`src/rtl/sonar_scheduler.sv`:
```
// Fires the six rangers pair by pair, times both echoes of the active pair and
// publishes the distances in centimetres as three 16-bit pair words.
module sonar_scheduler #(
  parameter int TICK_DIV  = 50,
  parameter int TRIG_US   = 10,
  parameter int CM_US     = 58,
  parameter int WINDOW_US = 30000,
  parameter int GAP_US    = 10000
) (
  input  logic        theClock,
  input  logic        theReset,
  input  logic        enable,
  input  logic [5:0]  echo,
  output logic [5:0]  trig,
  output logic [15:0] sonar12,
  output logic [15:0] sonar34,
  output logic [15:0] sonar56,
  output logic        busy,
  output logic        cycle_done
);

  localparam int TMAX_A = (WINDOW_US > TRIG_US) ? WINDOW_US : TRIG_US;
  localparam int TMAX   = (GAP_US > TMAX_A) ? GAP_US : TMAX_A;
  localparam int TCW    = $clog2(TMAX) + 1;
  localparam int PW     = $clog2(TICK_DIV) + 1;
  localparam int CW     = $clog2(CM_US) + 1;

  typedef enum logic [2:0] {S_IDLE, S_TRIG, S_LISTEN, S_STORE, S_GAP} state_t;

  state_t         state_reg, state_next;
  logic [1:0]     p_reg, p_next;
  logic [PW-1:0]  pre_reg, pre_next;
  logic [TCW-1:0] tcnt_reg, tcnt_next;
  logic           tick, entering, listen_end;

  logic [5:0]     echo_s1_reg, echo_s2_reg, echo_lvl_reg, echo_rise_reg, echo_fall_reg;
  logic [1:0]     act_lvl, act_rise, act_fall;
  logic [15:0]    dist_word;

  logic [5:0]     trig_reg;
  logic [15:0]    sonar12_reg, sonar34_reg, sonar56_reg;
  logic           busy_reg, cycle_done_reg;

  function automatic logic [5:0] pair_mask(input logic [1:0] p);
    case (p)
      2'd1:    pair_mask = 6'b001100;
      2'd2:    pair_mask = 6'b110000;
      default: pair_mask = 6'b000011;
    endcase
  endfunction

  // Level and edges leave the same register stage so they stay cycle-aligned.
  always_ff @(posedge theClock or negedge theReset) begin
    if (!theReset) begin
      echo_s1_reg   <= '0;
      echo_s2_reg   <= '0;
      echo_lvl_reg  <= '0;
      echo_rise_reg <= '0;
      echo_fall_reg <= '0;
    end else begin
      echo_s1_reg   <= echo;
      echo_s2_reg   <= echo_s1_reg;
      echo_lvl_reg  <= echo_s2_reg;
      echo_rise_reg <= echo_s2_reg & ~echo_lvl_reg;
      echo_fall_reg <= ~echo_s2_reg & echo_lvl_reg;
    end
  end

  always_comb begin
    case (p_reg)
      2'd1: begin
        act_lvl  = echo_lvl_reg[3:2];
        act_rise = echo_rise_reg[3:2];
        act_fall = echo_fall_reg[3:2];
      end
      2'd2: begin
        act_lvl  = echo_lvl_reg[5:4];
        act_rise = echo_rise_reg[5:4];
        act_fall = echo_fall_reg[5:4];
      end
      default: begin
        act_lvl  = echo_lvl_reg[1:0];
        act_rise = echo_rise_reg[1:0];
        act_fall = echo_fall_reg[1:0];
      end
    endcase
  end

  assign tick       = (pre_reg == PW'(TICK_DIV - 1));
  assign listen_end = (state_reg == S_LISTEN) && tick && (tcnt_reg == TCW'(WINDOW_US - 1));

  always_comb begin
    state_next = state_reg;
    p_next     = p_reg;
    case (state_reg)
      S_IDLE: begin
        if (enable) begin
          p_next     = 2'd0;
          state_next = S_TRIG;
        end
      end
      S_TRIG: begin
        if (tick && tcnt_reg == TCW'(TRIG_US - 1)) state_next = S_LISTEN;
      end
      S_LISTEN: begin
        if (listen_end) state_next = S_STORE;
      end
      S_STORE: state_next = S_GAP;
      S_GAP: begin
        if (tick && tcnt_reg == TCW'(GAP_US - 1)) begin
          if (p_reg != 2'd2) begin
            p_next     = p_reg + 2'd1;
            state_next = S_TRIG;
          end else if (enable) begin
            p_next     = 2'd0;
            state_next = S_TRIG;
          end else begin
            state_next = S_IDLE;
          end
        end
      end
      default: state_next = S_IDLE;
    endcase
  end

  // Prescaler restarts on state entry so every state lasts a whole number of ticks.
  always_comb begin
    entering  = (state_next != state_reg);
    pre_next  = '0;
    tcnt_next = tcnt_reg;
    if (entering) begin
      tcnt_next = '0;
    end else if (tick) begin
      tcnt_next = tcnt_reg + TCW'(1);
    end else begin
      pre_next  = pre_reg + PW'(1);
    end
  end

  // Outputs are registered from next-state values so they line up with the state register.
  always_ff @(posedge theClock or negedge theReset) begin
    if (!theReset) begin
      state_reg      <= S_IDLE;
      p_reg          <= 2'd0;
      pre_reg        <= '0;
      tcnt_reg       <= '0;
      trig_reg       <= '0;
      busy_reg       <= 1'b0;
      cycle_done_reg <= 1'b0;
      sonar12_reg    <= 16'hFFFF;
      sonar34_reg    <= 16'hFFFF;
      sonar56_reg    <= 16'hFFFF;
    end else begin
      state_reg      <= state_next;
      p_reg          <= p_next;
      pre_reg        <= pre_next;
      tcnt_reg       <= tcnt_next;
      trig_reg       <= (state_next == S_TRIG) ? pair_mask(p_next) : 6'd0;
      busy_reg       <= (state_next != S_IDLE);
      cycle_done_reg <= (state_next == S_GAP) && (p_next == 2'd2) &&
                        (pre_next == PW'(TICK_DIV - 1)) && (tcnt_next == TCW'(GAP_US - 1));
      if (state_reg == S_STORE) begin
        case (p_reg)
          2'd1:    sonar34_reg <= dist_word;
          2'd2:    sonar56_reg <= dist_word;
          default: sonar12_reg <= dist_word;
        endcase
      end
    end
  end

  generate
    for (genvar gi = 0; gi < 2; gi++) begin : slot_g
      logic          started_reg, done_reg;
      logic [CW-1:0] cm_reg, cm_base;
      logic [7:0]    dist_reg, dist_base;
      logic          new_rise, counting;

      // The rise cycle itself counts, so a pulse of N ticks yields exactly N counted ticks.
      always_comb begin
        new_rise  = act_rise[gi] && !started_reg;
        counting  = new_rise || (started_reg && act_lvl[gi] && !done_reg);
        cm_base   = new_rise ? '0 : cm_reg;
        dist_base = new_rise ? 8'd0 : dist_reg;
      end

      always_ff @(posedge theClock or negedge theReset) begin
        if (!theReset) begin
          started_reg <= 1'b0;
          done_reg    <= 1'b0;
          cm_reg      <= '0;
          dist_reg    <= 8'd0;
        end else if (state_reg == S_TRIG) begin
          started_reg <= 1'b0;
          done_reg    <= 1'b0;
          cm_reg      <= '0;
          dist_reg    <= 8'd0;
        end else if (state_reg == S_LISTEN) begin
          if (listen_end) begin
            if (!done_reg) dist_reg <= 8'hFF;
          end else begin
            if (new_rise) started_reg <= 1'b1;
            if (act_fall[gi] && started_reg && !done_reg) done_reg <= 1'b1;
            if (counting) begin
              if (tick && cm_base == CW'(CM_US - 1)) begin
                cm_reg   <= '0;
                dist_reg <= (dist_base == 8'hFF) ? 8'hFF : dist_base + 8'd1;
              end else if (tick) begin
                cm_reg   <= cm_base + CW'(1);
                dist_reg <= dist_base;
              end else begin
                cm_reg   <= cm_base;
                dist_reg <= dist_base;
              end
            end
          end
        end
      end

      assign dist_word[15-8*gi -: 8] = dist_reg;
    end
  endgenerate

  assign trig       = trig_reg;
  assign busy       = busy_reg;
  assign cycle_done = cycle_done_reg;
  assign sonar12    = sonar12_reg;
  assign sonar34    = sonar34_reg;
  assign sonar56    = sonar56_reg;

endmodule

```
`config.mk`:
```
export PLATFORM = ihp-sg13g2
export DESIGN_NAME = sonar_scheduler
export DESIGN_NICKNAME = d
export VERILOG_FILES = /design/src/rtl/sonar_scheduler.sv
export SDC_FILE = /design/constraint.sdc
export NUM_CORES = 1
export LEC_CHECK = 0
export ABC_CLOCK_PERIOD_IN_PS = 1400
export BUFFER_PORTS_ARGS = -buffer_cell sg13g2_buf_2
export CORE_MARGIN = 35
export CORE_UTILIZATION = 30
export CTS_CLUSTER_DIAMETER = 30
export DETAILED_ROUTE_END_ITERATION = 10
export MAX_ROUTING_LAYER = Metal4
export PLACE_DENSITY = 0.51
export SLEW_MARGIN = 20
export SYNTH_ARGS = -nofsm -noshare
export SYNTH_HDL_FRONTEND = slang
export SYNTH_SLANG_ARGS = --single-unit
```
`constraint.sdc`:
```
create_clock -name theClock -period 1.4 [get_ports theClock]
set_clock_uncertainty 0.05 [all_clocks]
set_input_delay 0.21 -clock theClock [delete_from_list [all_inputs] [get_ports theClock]]
set_output_delay 0.21 -clock theClock [all_outputs]
set_load 0.005 [all_outputs]
```
---- Word level (Yosys, flattened, before mapping) ----
Index checks and enable logic that the tools add are counted.
cells by class
  $add $sub $neg .......................... 7
  equality and inequality tests ........... 25
  reductions and logical operators ........ 48
  muxes and demuxes ....................... 66
  bitwise gates (word level) .............. 5
operators by type and width
  operator                                                number
  2-to-1 mux 8 bit                                        16
  2-to-1 mux 7 bit                                        16
  equality test 16 x 14 -> 1 bit (second input constant)  2
  2-to-1 mux 16 bit                                       2
  equality test 7 x 6 -> 1 bit (second input constant)    4
  AND reduction 3 bit                                     8
  adder 7 x 1 -> 7 bit (second input constant)            3
  logical AND 1 bit                                       19
  2-to-1 mux 1 bit                                        18
  adder 16 x 1 -> 16 bit (second input constant)          1
  adder 8 x 1 -> 8 bit (second input constant)            2
  equality test 16 x 15 -> 1 bit (second input constant)  1
  equality test 16 x 4 -> 1 bit (second input constant)   1
  equality test 8 bit (second input constant)             2
  case mux 2 bit (2 select lines)                         4
  case mux 3 bit (5 select lines)                         1
  nonzero test 2 bit                                      7
  bitwise AND 6 bit                                       2
  2-to-1 mux 3 bit                                        4
  inverter 6 bit                                          2
  case mux 6 bit (2 select lines)                         1
  nonzero test 3 bit                                      3
  equality test 3 x 1 -> 1 bit (second input constant)    2
  equality test 3 x 2 -> 1 bit (second input constant)    2
  other kinds (16)                                        28
storage, ports and cells
  input port bits ......................... 9
  bits in registers ....................... 148
  output and inout bits ................... 56

---- Longest topological paths before layout ----
Gate-level depths: netlist of the first run.
  word-level depth ........................ 11
  depth in mapped cells ................... 11
  mapped depth without buffers ............ 6

---- Worst setup path after synthesis of the first run ----
Ideal clock, no wire load.
  kind .................................... flip-flop to flip-flop
  start point ............................. reg pre_reg[0]
  end point ............................... reg slot_g[1].dist_reg[0]
  library setup time ...................... 0.121 ns
  cell stages (with the launch flop) ...... 12
  buffers on the path ..................... 5
  slack ................................... -0.080 ns
  period minus slack after synthesis ...... 1.480 ns
  arrival ................................. 1.309 ns
  data required time ...................... 1.229 ns
  cell sequence ........................... dfrbpq_1 -> buf_8 -> nand3b_1 -> buf_4 -> or2_1 -> buf_4 -> or4_1 -> buf_4 -> nand2b_1 -> buf_2 -> and4_1 -> or3_1
between the ends
  cells in the longest elaborated chain, start to end .. 7
  elaborated cells between the ends (all ways) .. 12
  classes of those cells .................. 2 x eq/ne; 5 x mux; 5 x reduce/logical
RTL lines
  what                              RTL line  source
  start: declaration                32        logic [PW-1:0] pre_reg, pre_next;
  start signal: assignment          156       pre_reg <= pre_next;
  equality test 7 x 6 -> 1 bit (*)  89        assign tick = (pre_reg == PW'(TICK_DIV - 1));
  logical AND 1 bit                 205       if (tick && cm_base == CW'(CM_US - 1)) begin
  2-to-1 mux 8 bit                  205
  2-to-1 mux 8 bit                  204       if (counting) begin
  2-to-1 mux 8 bit                  199       if (listen_end) begin
  2-to-1 mux 8 bit                  198       end else if (state_reg == S_LISTEN) begin
  2-to-1 mux 8 bit                  193       end else if (state_reg == S_TRIG) begin
  end signal: assignment            207       dist_reg <= (dist_base == 8'hFF) ? 8'hFF : dist_base + 8'd1;
  end signal: assignment            210       dist_reg <= dist_base;
  end signal: assignment            213       dist_reg <= dist_base;
  end: declaration                  176       logic [7:0] dist_reg, dist_base;
Every way passes the cells marked *; elsewhere a longest branch is shown, timed or not. The select of a mux whose other input is x is not followed.
A chain may end at the register's enable or synchronous reset.

---- Worst setup path after layout of the first run ----
  start point ............................. reg pre_reg[2]
  end point ............................... reg slot_g[0].dist_reg[4]
between the ends
  cells in the longest elaborated chain, start to end .. 7
  elaborated cells between the ends (all ways) .. 12
  classes of those cells .................. 2 x eq/ne; 5 x mux; 5 x reduce/logical
RTL lines
  what                              RTL line
  equality test 7 x 6 -> 1 bit (*)  89
  logical AND 1 bit                 205
  2-to-1 mux 8 bit                  205
  2-to-1 mux 8 bit                  204
  2-to-1 mux 8 bit                  199
  2-to-1 mux 8 bit                  198
  2-to-1 mux 8 bit                  193
  end signal: assignment            207
  end signal: assignment            210
  end signal: assignment            213
  end: declaration                  176
Marked as above.

==> metrics.csv, run 1 <==
metric,value,unit
Final setup violation count,27,
drt pass-1 iters,4,
mapped cell area,0.0139,mm2
MaxCap Viol Count,0,
"most used cell, CP",buf_2,
P per Cell Area,580,mW/mm2
"most common cell after layout, fill and taps aside",buf_1,
via count,6784,
failing checks,"fanout limit, setup timing",
outcome,"finished, violations left",
routed len/inst,25.3,um
Critical Path RT,1.60,ns
Worst Path Arrival,1.69,ns
WS Path Type,reg -> reg,
Final Hold Vio Count,0,
Max Transition Viols Final,0,
drt total wl,29.9,mm
Global Route Usage Sum,6.62,%
tap cell count,0,
final period utilization,106,%
Final #Nets,1174,
HPWL after DPL,22.3,mm
Crit. End Element,flop,
GP Congestion,0.622,
post-place instance area,0.0157,mm2
YS warnings,1,
Metal4 WL,464,um
Tmin final,1.49,ns
global-route wire length before repair,46.2,mm
flop and latch count out of synthesis,145,
"Seq/Total Area, Yosys",51.2,%
Buf/Inv on CP,3,
fmax,0.673,GHz
Worst Hold Class,in -> reg,
initial core utilization,30.5,%
startpoint types,flop,
IO Port Bufs,64,
LEAKAGE,1800,nW
DIE HEIGHT,285,um
most frequent cells in the layout,"buf_1 (171), dfrbpq_1 (140), buf_2 (113)",
CP Max Fanout,4,
core area,0.0454,mm2
hold path start,enable,
Residual DRC,0,
RSZ-0062 raised after global routing,yes,
Die X,285,um
Worst Hold Depth,3,
row cnt,56,
Slew Limit Headroom,85.8,%
Critical path origin,pre_reg[2],
Avg Vias per Cell,5.76,
Worst path max stage delay,0.20,ns
Crit path depth,9,
die area,0.0812,mm2
VDD IR max,19.3,mV
post-route ant nets,0,
clk slew on worst S/H paths,0.03,ns
Slew @ Worst Pin,0.357,ns
Metal2 Routed Length,14.9,mm
clock root cell,buf_8,
largest net degree at the start of global routing,17,
Syn Area/Cell,16.2,um2
clk sink count,145,
worst skew pair latency,0.37,ns
via count of the first global-routing pass,7197,
cell count after synthesis,858,
Worst Reg-to-Reg Cells,9,
total CTS buffers,49,
CTS tree,done,
Crit path max-delay family,simple AND/OR/NAND/NOR gates,
# diodes,0,
final worst slack,-0.0863,ns
clk buf depth,3,
fin area,0.0185,mm2
Worst Hold Slack,0.0523,ns
Synth-to-Final Area Change,33.3,%
pins over their fanout limit,1,
H-tree levels,5,
grt total ovfl,0,
DR WL Metal3,14.4,mm
crit path cell chain,"or2_2, buf_8, nor4_2, buf_2, and4_1, buf_2, nand3_1, a22oi_1, nand3b_1",
# IOs,65,
initial antenna violation count,0,
Worst path slowest cell,nor4_2,
fraction of layout cells with a size suffix above 1,25.1,%
syn_nets,867,
Initial DRC Count,340,
r2r startpoint,pre_reg[2],
synth unique cells,31,
==> power breakdown <==
| part | internal, W | switching, W | total, W |
|---|---|---|---|
| Clock | 0.00342 | 0.00151 | 0.00493 |
| Combinational | 0.0000686 | 0.0000894 | 0.000158 |
| Sequential | 0.00561 | 0.0000130 | 0.00562 |
| Total | 0.00910 | 0.00162 | 0.0107 |
==> layer usage <==
layer / global-route usage, % / vias to the layer above / part of all wire, %
Metal1: - / 3653 / -
Metal2: 10.8 / 3052 / 50
Metal3: 8.56 / 79 / 48
Metal4: 0.0157 / 0 / 1.6
Metal5: - / - / 0
==> Yosys cell counts <==
| cell type | instances | area [um2] |
|---|---|---|
| nand4_1 | 35 | 381 |
| a22oi_1 | 18 | 195 |
| buf_2 | 18 | 163 |
| or4_1 | 4 | 58.1 |
| nor3_2 | 1 | 16.3 |
| nand2_1 | 67 | 486 |
| nor4_1 | 18 | 196 |
| o21ai_1 | 65 | 590 |
| nand3_1 | 30 | 272 |
| nor3_1 | 21 | 191 |
| xor2_1 | 7 | 102 |
| inv_1 | 74 | 403 |
| or3_1 | 11 | 140 |
| nor4_2 | 6 | 131 |
| a21oi_1 | 39 | 354 |
| buf_4 | 5 | 72.6 |
| nor2_1 | 65 | 472 |
| and4_1 | 16 | 232 |
| a221oi_1 | 3 | 43.5 |
| xnor2_1 | 13 | 189 |
| buf_1 | 54 | 392 |
| or2_1 | 11 | 99.8 |
| and3_1 | 8 | 102 |
| mux2_1 | 17 | 308 |
| nand2b_1 | 18 | 163 |
| a21o_1 | 14 | 178 |
| nor2b_1 | 26 | 236 |
| buf_8 | 7 | 165 |
| nand3b_1 | 14 | 178 |
| dfrbpq_1 | 145 | 7100 |
| and2_1 | 28 | 254 |
==> path summary, 6_finish.rpt <==
check	to	slack [ns]
setup / recovery	slot_g[0].dist_reg[4]	-0.09
hold / removal	p_reg[1]	0.05
setup reg to reg	slot_g[0].dist_reg[4]	-0.09
hold reg to reg	echo_s2_reg[0]	0.14
max in group asynchronous	slot_g[1].done_reg	0.76
min in group asynchronous	echo_s1_reg[4]	0.07
==> cell families after synthesis <==
group                  share of synthesized area [%]
flip-flops                                      51.2
AO/OA/AOI/OAI                                   9.81
multiplexers                                    2.22
buffers and inverters                           8.62
XOR/XNOR                                        2.09
AND/OR/NAND/NOR                                 26.0
==> worst reg2reg max path, delay by kind of cell, from the launching register on <==
kind                   cells  stage delay (ns)
DFF                        1             0.18
AOI/OAI and AO/OA          1             0.08
and+or+nand+nor            5             0.71
buffers and inverters      3             0.36
==> repair_timing <==
| action | CTS | global route |
|---|---|---|
| hold endpoints to repair | 6 | 0 |
| gates resized for setup | 72 | 68 |
| setup buffers | 27 | 22 |
| pin swaps | 61 | 59 |
| endpoints found under the setup margin | 57 | 73 |
| hold buffers | 6 | 0 |
==> metrics by stage <==
step | total power [W] | setup slack [ns] | util (%) | std cells | setup TNS [ns]
final | 0.0107 | -0.0863 | 40.7 | 1178 | -1.06
after global routing | 0.0110 | -0.170 | 40.7 | 1178 | -5.39
after global placement | 0.00580 | -0.249 | 34.5 | 1068 | -3.67
after CTS | 0.0108 | -0.0861 | 39.6 | 1162 | -0.940
after floorplan | 0.00570 | -0.0690 | - | 858 | -0.279
after detailed placement | 0.00580 | -0.228 | 34.5 | 1068 | -3.89
==> area by class of cell <==
| type | instances | area (um2) |
|---|---|---|
| inverters | 74 | 403 |
| fillers | 2813 | 26900 |
| clock buffers | 49 | 1500 |
| clock inverters | 15 | 81.6 |
| flip-flops and latches | 145 | 7110 |
| repair buffers | 340 | 3440 |
| multi-input cells | 555 | 5950 |
No activity file was read; power rests on OpenSTA's default activity.
==> run 2: changes to the inputs <==
--- a/config.mk
+++ b/config.mk
@@ -11,6 +11,7 @@
 export CORE_UTILIZATION = 30
 export CTS_CLUSTER_DIAMETER = 30
 export DETAILED_ROUTE_END_ITERATION = 10
+export GPL_TIMING_DRIVEN = 0
 export MAX_ROUTING_LAYER = Metal4
 export PLACE_DENSITY = 0.51
 export SLEW_MARGIN = 20
==> metrics.csv, run 2 (same netlist as run 1, synthesis figures left out) <==
metric,value,unit,change
outcome,"finished, violations left",,unchanged
failing checks,"fanout limit, setup timing",,unchanged
# IOs,65,,unchanged
Worst Path Arrival,1.82,ns,was 1.69 ns
initial antenna violation count,0,,unchanged
Worst Hold Depth,3,,unchanged
grt total ovfl,0,,unchanged
largest net degree at the start of global routing,17,,unchanged
RSZ-0062 raised after global routing,yes,,unchanged
P per Cell Area,577,mW/mm2,was 580 mW/mm2
Worst Reg-to-Reg Cells,12,,was 9
worst r2r dst,slot_g[0].dist_reg[6],,was slot_g[0].dist_reg[4]
final period utilization,116,%,was 106%
Die X,285,um,unchanged
Final setup violation count,65,,was 27
Avg Vias per Cell,6.05,,was 5.76
r2r startpoint,pre_reg[2],,unchanged
GP Congestion,0.622,,about the same
"most common cell after layout, fill and taps aside",buf_1,,unchanged
Tmin final,1.62,ns,was 1.49 ns
Synth-to-Final Area Change,33.5,%,was 33.3%
IO Port Bufs,64,,unchanged
drt total wl,32.3,mm,was 29.9 mm
Crit. End Element,flop,,unchanged
fmax,0.616,GHz,was 0.673 GHz
area of the multi-input gates,0.00586,mm2,was 0.00595 mm2
DR WL Metal3,15.2,mm,was 14.4 mm
R2R Setup Slk,-0.22,ns,was -0.09 ns
row cnt,56,,unchanged
total CTS buffers,49,,unchanged
WS Path Type,reg -> reg,,unchanged
die area,0.0812,mm2,unchanged
highest routed layer,Metal4,,unchanged
fillers,2808,,"was 2,813"
hold path start,enable,,unchanged
Residual DRC,0,,unchanged
HPWL after DPL,23.4,mm,was 22.3 mm
Final Hold Vio Count,0,,unchanged
CP Max Fanout,8,,was 4
MaxCap Viol Count,0,,unchanged
total chip power,0.0107,W,about the same
clk slew on worst S/H paths,0.03,ns,about the same
startpoint types,flop,,unchanged
Final #Nets,1137,,"was 1,174"
Slew Limit Headroom,86.5,%,was 85.8%
Global Route Usage Sum,7.10,%,was 6.62%
Placement Setup Slack,-0.624,ns,was -0.228 ns
DIE HEIGHT,285,um,unchanged
Slew @ Worst Pin,0.339,ns,was 0.357 ns
post-route ant nets,0,,unchanged
routed len/inst,28.3,um,was 25.3 um
pins over their fanout limit,1,,unchanged
via count,6906,,"was 6,784"
global-route wire length before repair,48.7,mm,was 46.2 mm
initial core utilization,30.5,%,unchanged
Metal2 Routed Length,16.2,mm,was 14.9 mm
# diodes,0,,unchanged
drt pass-1 iters,4,,unchanged
Max Transition Viols Final,0,,unchanged
clock root cell,buf_8,,unchanged
Worst Hold Class,in -> reg,,unchanged
final worst slack,-0.223,ns,was -0.0863 ns
Initial DRC Count,321,,was 340
CTS tree,done,,unchanged
Critical Path RT,1.60,ns,about the same
via count of the first global-routing pass,7061,,"was 7,197"
most frequent cells in the layout,"buf_1 (133), dfrbpq_1 (129), buf_2 (100)",,"was buf_1 (171), dfrbpq_1 (140), buf_2 (113)"
fraction of layout cells with a size suffix above 1,24.9,%,was 25.1%
core area,0.0454,mm2,unchanged
Metal4 WL,933,um,was 464 um
Reg area,0.00713,mm2,was 0.00711 mm2
clk buf depth,3,,unchanged
worst skew pair latency,0.37,ns,about the same
LEAKAGE,1810,nW,was 1800 nW
hold endpoint,p_reg[1],,unchanged
clk sink count,145,,unchanged
VDD IR max,29.0,mV,was 19.3 mV
H-tree levels,5,,unchanged
tap cell count,0,,unchanged
==> run 2: where the power goes <==
part           internal (W)  switching (W)
logic             0.0000539      0.0000907
clock network       0.00342        0.00149
registers           0.00561      0.0000114
==> run 2: repair_timing <==
action / 4_1_cts / 5_1_grt
setup buffers: 82 / 31
pin swaps: 47 / 46
gates cloned: 0 / 0
endpoints found under the setup margin: 111 / 109
hold buffers: 6 / 0
gates resized for setup: 142 / 65
hold endpoints to repair: 6 / 0
==> run 2: critical path: stages, from the launching register on <==
cell and delay [ns]:
dfrbpq_1 0.18, buf_8 0.08, or2_1 0.11, buf_8 0.09
or4_1 0.15, or4_1 0.23, buf_8 0.10, buf_16 0.07
nand2b_1 0.10, buf_8 0.10, buf_16 0.07, a22oi_1 0.08
nand3b_1 0.09
==> run 2: through the flow <==
step                setup TNS [ns]  util [%]  hold WS [ns]  std cells  area, um2
global route                -15.26      40.8        0.0546       1141      18500
global placement           -154.44      31.9         0.135        922      14500
finish                      -10.29      40.8        0.0710       1141      18500
floorplan                   -0.279         -         0.134        858      13900
CTS                         -10.26      39.7        0.0598       1125      18000
detailed placement          -44.51      32.9         0.134        985      15000
==> run 2: worst max-delay path by stage <==
stage | end | slack (ns) | cells after the start | start
floorplan | slot_g[1].dist_reg[5] | -0.07 | 10 | pre_reg[2]
global placement | sonar12[2] | -1.04 | 1 | theReset
detailed placement | slot_g[1].dist_reg[0] | -0.62 | 12 | tcnt_reg[4]
CTS | slot_g[0].dist_reg[6] | -0.25 | 13 | pre_reg[0]
global route | tcnt_reg[7] | -0.31 | 13 | pre_reg[0]
finish | slot_g[0].dist_reg[6] | -0.22 | 12 | pre_reg[2]
==> run 2: layout make-up <==
cell class                      count  share of cell area, %
Buffer                             66                   4.69
Clock buffer                       49                   8.12
Clock inverter                     15                  0.441
Inverter                           74                   2.19
Multi-Input combinational cell    555                   31.7
Sequential cell                   145                   38.5
Timing Repair Buffer              237                   14.4
==> run 2: routing by layer <==
layer | up-vias | GRT usage (%)
Metal1 | 3575 | -
Metal3 | 144 | 8.70
Metal4 | 0 | 0.0679
Metal5 | - | -
Metal2 | 3187 | 12.1
==> run 3: changes to the inputs <==
--- a/config.mk
+++ b/config.mk
@@ -8,12 +8,12 @@
 export ABC_CLOCK_PERIOD_IN_PS = 1400
 export BUFFER_PORTS_ARGS = -buffer_cell sg13g2_buf_2
 export CORE_MARGIN = 35
-export CORE_UTILIZATION = 30
+export CORE_UTILIZATION = 54
 export CTS_CLUSTER_DIAMETER = 30
 export DETAILED_ROUTE_END_ITERATION = 10
 export GPL_TIMING_DRIVEN = 0
 export MAX_ROUTING_LAYER = Metal4
-export PLACE_DENSITY = 0.51
+export PLACE_DENSITY = 0.81
 export SLEW_MARGIN = 20
 export SYNTH_ARGS = -nofsm -noshare
 export SYNTH_HDL_FRONTEND = slang
==> metrics.csv, run 3 (same netlist as run 1, synthesis figures left out) <==
metric,value,unit,change
RSZ-0062 raised after global routing,yes,,unchanged
CTS tree,done,,unchanged
Tmin final,1.67,ns,was 1.62 ns
# diodes,0,,unchanged
clock root cell,buf_8,,unchanged
Worst path max stage delay,0.22,ns,was 0.23 ns
DIE HEIGHT,230,um,was 285 um
initial core utilization,56.0,%,was 30.5%
Global Route Usage Sum,11.0,%,was 7.10%
Avg Vias per Cell,6.61,,was 6.05
Worst Hold Slack,0.0868,ns,was 0.0710 ns
WS Path Type,reg -> reg,,unchanged
final worst slack,-0.273,ns,was -0.223 ns
final core utilization,75.2,%,was 40.8%
grt total ovfl,0,,unchanged
setup_tns,-10.33,ns,was -10.29 ns
GP Congestion,0.667,,was 0.622
worst skew pair latency,0.38,ns,was 0.37 ns
outcome,"finished, violations left",,unchanged
startpoint types,flop,,unchanged
most frequent cells in the layout,"buf_1 (143), dfrbpq_1 (130), buf_2 (103)",,"was buf_1 (133), dfrbpq_1 (129), buf_2 (100)"
fmax,0.598,GHz,was 0.616 GHz
clk slew on worst S/H paths,0.02,ns,was 0.03 ns
failing checks,"fanout limit, setup timing",,unchanged
Final setup violation count,63,,was 65
Final Hold Vio Count,0,,unchanged
drt total wl,33.2,mm,was 32.3 mm
routed len/inst,28.9,um,was 28.3 um
"most common cell after layout, fill and taps aside",buf_1,,unchanged
Initial DRC Count,599,,was 321
pins over their fanout limit,1,,unchanged
Crit. End Element,flop,,unchanged
HPWL after DPL,21.3,mm,was 23.4 mm
placed insts,984,,was 985
drt pass-1 iters,4,,unchanged
Residual DRC,0,,unchanged
Worst path slowest cell,or4_1,,unchanged
global-route wire length before repair,49.5,mm,was 48.7 mm
clk sink count,145,,unchanged
Die X,230,um,was 285 um
Non-Filler Instances,1150,,"was 1,141"
LEAKAGE,567,nW,was 1810 nW
via count,7603,,"was 6,906"
Critical Path RT,1.61,ns,was 1.60 ns
via count of the first global-routing pass,7322,,"was 7,061"
row cnt,41,,was 56
crit path cell chain,"buf_8, buf_16, nor2_2, nand3_1, buf_1, or4_1, buf_8, buf_16, nand2b_1, buf_8, buf_16, a22oi_1, nand3b_1",,"was buf_8, or2_1, buf_8, or4_1, or4_1, buf_8, buf_16, nand2b_1, buf_8, buf_16, a22oi_1, nand3b_1"
Final #Nets,1146,,"was 1,137"
core area,0.0248,mm2,was 0.0454 mm2
Slew @ Worst Pin,0.336,ns,was 0.339 ns
Synth-to-Final Area Change,34.4,%,was 33.5%
total CTS buffers,49,,unchanged
largest net degree at the start of global routing,17,,unchanged
Max Transition Viols Final,0,,unchanged
MaxCap Viol Count,0,,unchanged
initial antenna violation count,0,,unchanged
IO Port Bufs,64,,unchanged
Worst Path Arrival,1.88,ns,was 1.82 ns
# IOs,65,,unchanged
final period utilization,119,%,was 116%
post-route ant nets,0,,unchanged
VDD IR max,10.7,mV,was 29.0 mV
clk buf depth,3,,unchanged
Slew Limit Headroom,86.6,%,was 86.5%
P per Cell Area,574,mW/mm2,was 577 mW/mm2
H-tree levels,5,,unchanged
die area,0.0530,mm2,was 0.0812 mm2
fraction of layout cells with a size suffix above 1,26.0,%,was 24.9%
Worst Hold Class,in -> reg,,unchanged
CP Max Fanout,8,,unchanged
tap cell count,0,,unchanged
-- run 3: cell count changes in the layout (fill, tap and decap cells not counted), moves of 3 or more --
| cell | change |
|---|---|
| a21oi_1 | -3 |
| buf_2 | +3 |
| nor2_2 | +14 |
| buf_4 | -3 |
| nor2_1 | -14 |
| buf_1 | +10 |
| a21oi_2 | +3 |
-- run 3: final cells by class --
cell class / count / area [um2]
Buffer: 68 / 811
Clock buffer: 49 / 1500
Clock inverter: 15 / 81.6
Fill cell: 909 / 6130
Inverter: 74 / 403
Multi-Input combinational cell: 555 / 5940
Sequential cell: 145 / 7130
Timing Repair Buffer: 244 / 2770
-- run 3: critical path: cells and delay by family (launching register included) --
kind | cells | cell delay [ns]
buffers and inverters | 7 | 0.60
AO/OA/AOI/OAI | 1 | 0.07
AND/OR/NAND/NOR | 5 | 0.65
flip-flops | 1 | 0.18
-- run 3: layer usage --
| layer | routed length (um) | GRT usage [%] | vias to the layer above |
|---|---|---|---|
| Metal1 | - | - | 3595 |
| Metal2 | 16300 | 20.3 | 3533 |
| Metal3 | 13600 | 11.8 | 475 |
| Metal4 | 3250 | 0.568 | 0 |
| Metal5 | 0 | - | - |
-- run 3: final timing paths --
check	startpoint	to	slack (ns)	depth (start not counted)
min in group asynchronous	theReset	slot_g[0].cm_reg[3]	0.19	2
max in group asynchronous	theReset	sonar34[0]	0.34	5
min reg2reg	echo_s1_reg[4]	echo_s2_reg[4]	0.14	0
min	enable	p_reg[1]	0.09	3
max reg2reg	tcnt_reg[4]	slot_g[0].dist_reg[6]	-0.27	13
max	tcnt_reg[4]	slot_g[0].dist_reg[6]	-0.27	13
-- run 3: through the flow --
stage,total power (W),instance area (um2),worst slack [ns]
4_1_cts,0.0107,18200,-0.195
3_5_place_dp,0.00579,14900,-0.630
6_report,0.0107,18600,-0.273
5_1_grt,0.0109,18600,-0.332
3_3_place_gp,0.00579,14500,-0.875
2_1_floorplan,0.00570,13900,-0.0690
-- run 3: report_power, final --
part	internal [W]	total (W)	switching, W
clock	0.00342	0.00492	0.00150
sequential	0.00561	0.00563	0.0000134
combinational	0.0000527	0.000142	0.0000890
total	0.00908	0.0107	0.00161
-- run 3: repair_timing --
action / CTS / global route
hold endpoints to repair: 6 / 0
resized for setup: 156 / 56
setup endpoints to repair: 111 / 101
pin swaps: 64 / 46
setup buffers: 89 / 28
hold buffers: 6 / 0
